--- src/rtl/norm_row_collector.sv ---
// norm_row_collector
//   Collects serial normalized psum pairs (core1, core2) from the normalizer
//   into rows of 2*COL elements. Core1 fills the low half of the row and core2
//   the high half. Completed rows are buffered in a small FIFO and drained
//   through a valid/ready port. The normalizer cannot be stalled, so a
//   completed row that finds the FIFO full is dropped and overflow latches.
// Ports
//   clk, reset               single clock, synchronous active-high reset
//   norm_valid               one element pair present this cycle
//   psum_norm_1/psum_norm_2  core1 / core2 element
//   clear                    discard the partial row (FIFO untouched)
//   row_out, row_valid       head-of-FIFO row (zero when empty)
//   row_ready                consumer accepts row_out
//   fill_level               rows stored, 0..DEPTH
//   overflow                 sticky: a completed row was dropped
module norm_row_collector #(
   parameter int BW_PSUM = 11,
   parameter int COL     = 8,
   parameter int DEPTH   = 4
) (
   input  logic                         clk,
   input  logic                         reset,
   input  logic                         norm_valid,
   input  logic [BW_PSUM-1:0]           psum_norm_1,
   input  logic [BW_PSUM-1:0]           psum_norm_2,
   input  logic                         clear,
   output logic [2*COL*BW_PSUM-1:0]     row_out,
   output logic                         row_valid,
   input  logic                         row_ready,
   output logic [$clog2(DEPTH):0]       fill_level,
   output logic                         overflow
);
   localparam int ROW_W = 2*COL*BW_PSUM;
   localparam int PW    = $clog2(DEPTH);
   localparam int FW    = PW + 1;
   localparam logic [3:0]    K_LAST = 4'(COL-1);
   localparam logic [FW-1:0] FULL_L = FW'(DEPTH);

   logic [3:0]                  k_q, k_d;
   logic [ROW_W-1:0]            row_q, row_d;
   logic [DEPTH-1:0][ROW_W-1:0] mem_q, mem_d;
   logic [PW-1:0]               wr_ptr_q, wr_ptr_d;
   logic [PW-1:0]               rd_ptr_q, rd_ptr_d;
   logic [FW-1:0]               fill_q, fill_d;
   logic                        ovf_q, ovf_d;

   logic [ROW_W-1:0] row_now;
   logic             empty, full, complete, pop, push;

   always_comb begin
      // Partial row with this cycle's pair merged in; on a completion cycle
      // this is the row that gets pushed.
      row_now = row_q;
      if (norm_valid) begin
         row_now[int'(k_q)*BW_PSUM +: BW_PSUM]       = psum_norm_1;
         row_now[(COL+int'(k_q))*BW_PSUM +: BW_PSUM] = psum_norm_2;
      end

      empty    = (fill_q == '0);
      full     = (fill_q == FULL_L);
      // clear beats a concurrent pair, so it also cancels a completion.
      complete = norm_valid && !clear && (k_q == K_LAST);
      pop      = !empty && row_ready;
      // A pop in the same cycle frees the slot a full FIFO needs.
      push     = complete && (!full || pop);

      k_d      = k_q;
      row_d    = row_q;
      mem_d    = mem_q;
      wr_ptr_d = wr_ptr_q;
      rd_ptr_d = rd_ptr_q;
      fill_d   = fill_q;
      ovf_d    = ovf_q | (complete & ~push);

      if (clear) begin
         k_d   = '0;
         row_d = '0;
      end else if (norm_valid) begin
         if (complete) begin
            k_d   = '0;
            row_d = '0;
         end else begin
            k_d   = k_q + 4'd1;
            row_d = row_now;
         end
      end

      if (push) begin
         mem_d[wr_ptr_q] = row_now;
         wr_ptr_d        = wr_ptr_q + PW'(1);
      end
      if (pop) rd_ptr_d = rd_ptr_q + PW'(1);

      case ({push, pop})
         2'b10:   fill_d = fill_q + FW'(1);
         2'b01:   fill_d = fill_q - FW'(1);
         default: fill_d = fill_q;
      endcase
   end

   always_ff @(posedge clk) begin
      if (reset) begin
         k_q      <= '0;
         row_q    <= '0;
         mem_q    <= '0;
         wr_ptr_q <= '0;
         rd_ptr_q <= '0;
         fill_q   <= '0;
         ovf_q    <= 1'b0;
      end else begin
         k_q      <= k_d;
         row_q    <= row_d;
         mem_q    <= mem_d;
         wr_ptr_q <= wr_ptr_d;
         rd_ptr_q <= rd_ptr_d;
         fill_q   <= fill_d;
         ovf_q    <= ovf_d;
      end
   end

   assign row_valid  = !empty;
   assign row_out    = empty ? '0 : mem_q[rd_ptr_q];
   assign fill_level = fill_q;
   assign overflow   = ovf_q;

endmodule
--- config.mk ---
export PLATFORM = asap7
export DESIGN_NAME = norm_row_collector
export DESIGN_NICKNAME = d
export VERILOG_FILES = /design/src/rtl/norm_row_collector.sv
export SDC_FILE = /design/constraint.sdc
export NUM_CORES = 2
export LEC_CHECK = 0
export ABC_AREA = 1
export BUFFER_PORTS_ARGS = -buffer_cell BUFx2_ASAP7_75t_R
export CORE_AREA = 0.8 0.8 25.6 50.4
export CORNER = BC
export DETAILED_ROUTE_END_ITERATION = 10
export DIE_AREA = 0 0 26.4 51.2
export GPL_TIMING_DRIVEN = 0
export PLACE_DENSITY_LB_ADDON = 0.25
export SLEW_MARGIN = 40
export SYNTH_ARGS = -nofsm -noshare
export SYNTH_HDL_FRONTEND = slang
export SYNTH_SLANG_ARGS = --single-unit
export TNS_END_PERCENT = 50
--- constraint.sdc ---
# times in ps, capacitances in fF
create_clock -name clk -period 488 [get_ports clk]
set_clock_uncertainty 20 [all_clocks]
set_input_delay 48.8 -clock clk [delete_from_list [all_inputs] [get_ports clk]]
set_output_delay 48.8 -clock clk [all_outputs]
set_load 2 [all_outputs]
==> qor.log <==
INFO  route          ant_nets=0
INFO  finish         final_core_utilization=56.69%
INFO  cts            cts_setup_buffers=0
INFO  setup_path     setup.reg_to_reg.worst_slack=155ps
INFO  die            fp.dieArea=1352um2
INFO  synth          synth_largest_area_cell=DFFHQNx1_ASAP7_75t_R
INFO  worst_hold_path worst_hold_path.endpoint=row_q[97]$_SDFFE_PP0P_
INFO  timing         drv_slew=0
INFO  grt            grt.overflow.total=0
INFO  cts            tritoncts=built
INFO  synth          post_synth_num_cell_types=28
INFO  flow_run       maxCapViolations=0
INFO  synth          syn_nets=5064
INFO  timing         fin_tns_setup=0ps
INFO  timing         fmax=2516MHz
INFO  setup_path     cp-start-kind=flip-flop
INFO  route          m4_wirelength=1830um
INFO  timing         finalWorstPathRequiredPeriod=397.4ps
INFO  worst_hold_path hold-path-cell-count=6
INFO  finish         drive_gt1_share=20.81%
INFO  cts            clock_path_buffers=3
INFO  route          dr.pass1.iters=6
INFO  timing         timing.slew.headroom=64.24%
INFO  synth          syn_avg_cell_area=0.1278um2
INFO  finish         ant_diodes=0
INFO  route          drtIter0Drc=902
INFO  setup_path     reg2reg_path_depth=9
INFO  finish         fillCellCount=6770
INFO  placed_design  portBuffers=203
INFO  timing         rsz0062_at_grt=no
INFO  die            chipWidth=26.40um
INFO  synth          ys_seq_area_share=40.41%
INFO  route          routed_wire_length_per_instance=3.424um
INFO  route          routed-wl-m3=11040um
INFO  grt            grt_first_pass_wirelength=27420um
INFO  cts            clock_sink_total=892
INFO  timing         finalCritPeriodShare=81.44%
INFO  die            initial_utilization=52.56%
INFO  setup_path     regToRegStartpoint=k_q[1]$_SDFFE_PP0P_
INFO  finish         design.final.nets=5339
INFO  setup_path     timing.rr.end=mem_q[248]$_SDFFE_PP0P_
INFO  timing         timing.final.setup_violations=0
INFO  grt            first_global_vias=43505
INFO  grt            grt_max_degree=30
INFO  cts            post_cts_hold_buffer_count=29
INFO  finish         final_common_cell=AO21x1_ASAP7_75t_R
INFO  synth          synth_top_cell_area_share=40.41%
INFO  setup_path     timing.critical_path.arrival=329ps
INFO  route          drt_wl_total=19530um
INFO  timing         tightest_slew=114.4ps
INFO  cts            number_of_instances_resized_during_post_cts_repair=0
INFO  synth          synth_cells=5037
INFO  grt            grt_usage=16.88%
INFO  setup_path     critPathRequiredTime=419ps
INFO  synth          top_cells_by_area_in_the_synthesized_netlist=DFFHQNx1_ASAP7_75t_R (40%), AO21x1_ASAP7_75t_R (17%), AOI21x1_ASAP7_75t_R (14%)
INFO  power_and_ir_drop report.power.total=0.006644W
INFO  finish         area_growth_syn_to_layout=7.857%
INFO  die            die_h=51.20um
INFO  route          drt-m2-wl=5680um
INFO  setup_path     end_kind=output pin
INFO  synth          syn-cell-area=643.7um2
INFO  die            ios=208
INFO  cts            cts.reportedPaths.clkPinSlew=17ps
INFO  cts            clock_tree.root_cell=BUFx16f_ASAP7_75t_R
INFO  cts            clkLatencyLatePin=76ps
INFO  route          num_vias=48502
INFO  power_and_ir_drop peakVddDrop=0.004987V
INFO  setup_path     critical_path_class=flip-flop to output pin
INFO  synth          ys_seq_elements=892
INFO  worst_hold_path hold_wc_path_type=primary input to flip-flop
INFO  synth          ys.warnings.count=1
INFO  setup_path     crit_path_max_fanout=10
INFO  cts            cts_buffers=41
INFO  route          remaining_drc_errors=0
INFO  outcome        run_status=completed
INFO  die            row_count=183
INFO  worst_hold_path beginning_of_the_worst_hold_path=psum_norm_2[9]
INFO  finish         layout_common_cells=AO21x1_ASAP7_75t_R (1244), DFFHQNx1_ASAP7_75t_R (892), AOI21x1_ASAP7_75t_R (757), BUFx2_ASAP7_75t_R (653), NOR2x1_ASAP7_75t_R (485)
INFO  die            core_region_area=1225um2
INFO  placed_design  gp_congestion=0.6423
INFO  power_and_ir_drop power-per-cell-area=9569nW/um2
INFO  cts            htreeDepth=2
INFO  power_and_ir_drop leakage=443.4nW
INFO  placed_design  post-dp-hpwl=14970um
INFO  timing         endpoints_failing_hold=0
INFO  route          viasPerCell=8.502
[routing by layer]
metal	global-route usage, %	up-vias	part of all wire (%)
M1	-	17659	-
M2	31.52	27410	29
M3	40.90	2996	57
M4	3.009	419	9.4
M5	5.197	10	4.8
M6	0.004595	8	0.0051
M7	0.3910	-	0.27
[through the flow]
step / instances / hold WS (ps) / cell area [um2] / setup slack (ps)
after global placement: 5606 / 15.23 / 669.2 / 149.4
after detailed placement: 5606 / 15.62 / 669.2 / 149.3
after global routing: 5705 / 8.982 / 694.3 / 89.06
after CTS: 5705 / 0.4999 / 694.3 / 89.81
after floorplan: 5037 / 14.31 / 643.7 / 217.5
final: 5705 / 14.49 / 694.3 / 90.56
[cells in the mapped netlist, drive strengths merged]
cell and count:
OAI22 1, AOI21 757, OA21 263, INV 105, NAND2 470, NOR2 487, AND4 3, NAND3 10
AO21 1244, DFFHQN 892, AOI22 1, XOR2 2, OR2 4, BUF 486, OAI21 105, AND3 155
NOR3 6, AND2 38, OR4 3, AOI211 5
[cell families after synthesis]
group / count (synthesis) / share of synthesized area [%]
buffers and inverters: 591 / 6.389
AO/OA/AOI/OAI: 2376 / 36.87
XOR/XNOR: 2 / 0.04983
AND/OR/NAND/NOR: 1176 / 16.28
flip-flops: 892 / 40.41
[how the worst max path moves through the flow]
stage	depth (start not counted)	from	to
5_1_grt	8	rd_ptr_q[0]$_SDFFE_PP0P_	row_out[76]
6_report	8	rd_ptr_q[0]$_SDFFE_PP0P_	row_out[79]
3_5_place_dp	11	norm_valid	mem_q[269]$_SDFFE_PP0P_
2_1_floorplan	11	norm_valid	mem_q[625]$_SDFFE_PP0P_
4_1_cts	8	rd_ptr_q[0]$_SDFFE_PP0P_	row_out[79]
3_3_place_gp	11	norm_valid	mem_q[269]$_SDFFE_PP0P_
[flip-flops by register name, indices dropped and copies added (netlist names)]
signal	flops
fill_level	3
overflow	1
rd_ptr_q	2
k_q	4
row_q	176
wr_ptr_q	2
mem_q	704
[report_power, final]
part           internal (W)  switching [W]
logic              0.000487        0.00103
clock network       0.00134        0.00101
registers           0.00276     0.00000674
total               0.00459        0.00205
[cell type report]
type | count | area [um2] | area share (%)
Buffer | 486 | 36.42 | 5.246
Clock buffer | 58 | 21.68 | 3.123
Clock inverter | 12 | 1.312 | 0.1890
Inverter | 105 | 4.709 | 0.6783
Multi-Input combinational cell | 3554 | 342.5 | 49.33
Sequential cell | 892 | 260.1 | 37.46
Tap cell | 366 | 10.67 | 1.537
Timing Repair Buffer | 232 | 16.91 | 2.436
[worst max-delay path, cell delays in order, from the launching register on]
cell,delay [ps]
DFFHQNx1_ASAP7_75t_R,37
BUFx2_ASAP7_75t_R,29
INVx1_ASAP7_75t_R,29
BUFx2_ASAP7_75t_R,36
BUFx2_ASAP7_75t_R,36
AO21x1_ASAP7_75t_R,20
AO21x1_ASAP7_75t_R,19
AOI21x1_ASAP7_75t_R,15
BUFx2_ASAP7_75t_R,20
Power figures use the tool's default switching activity.
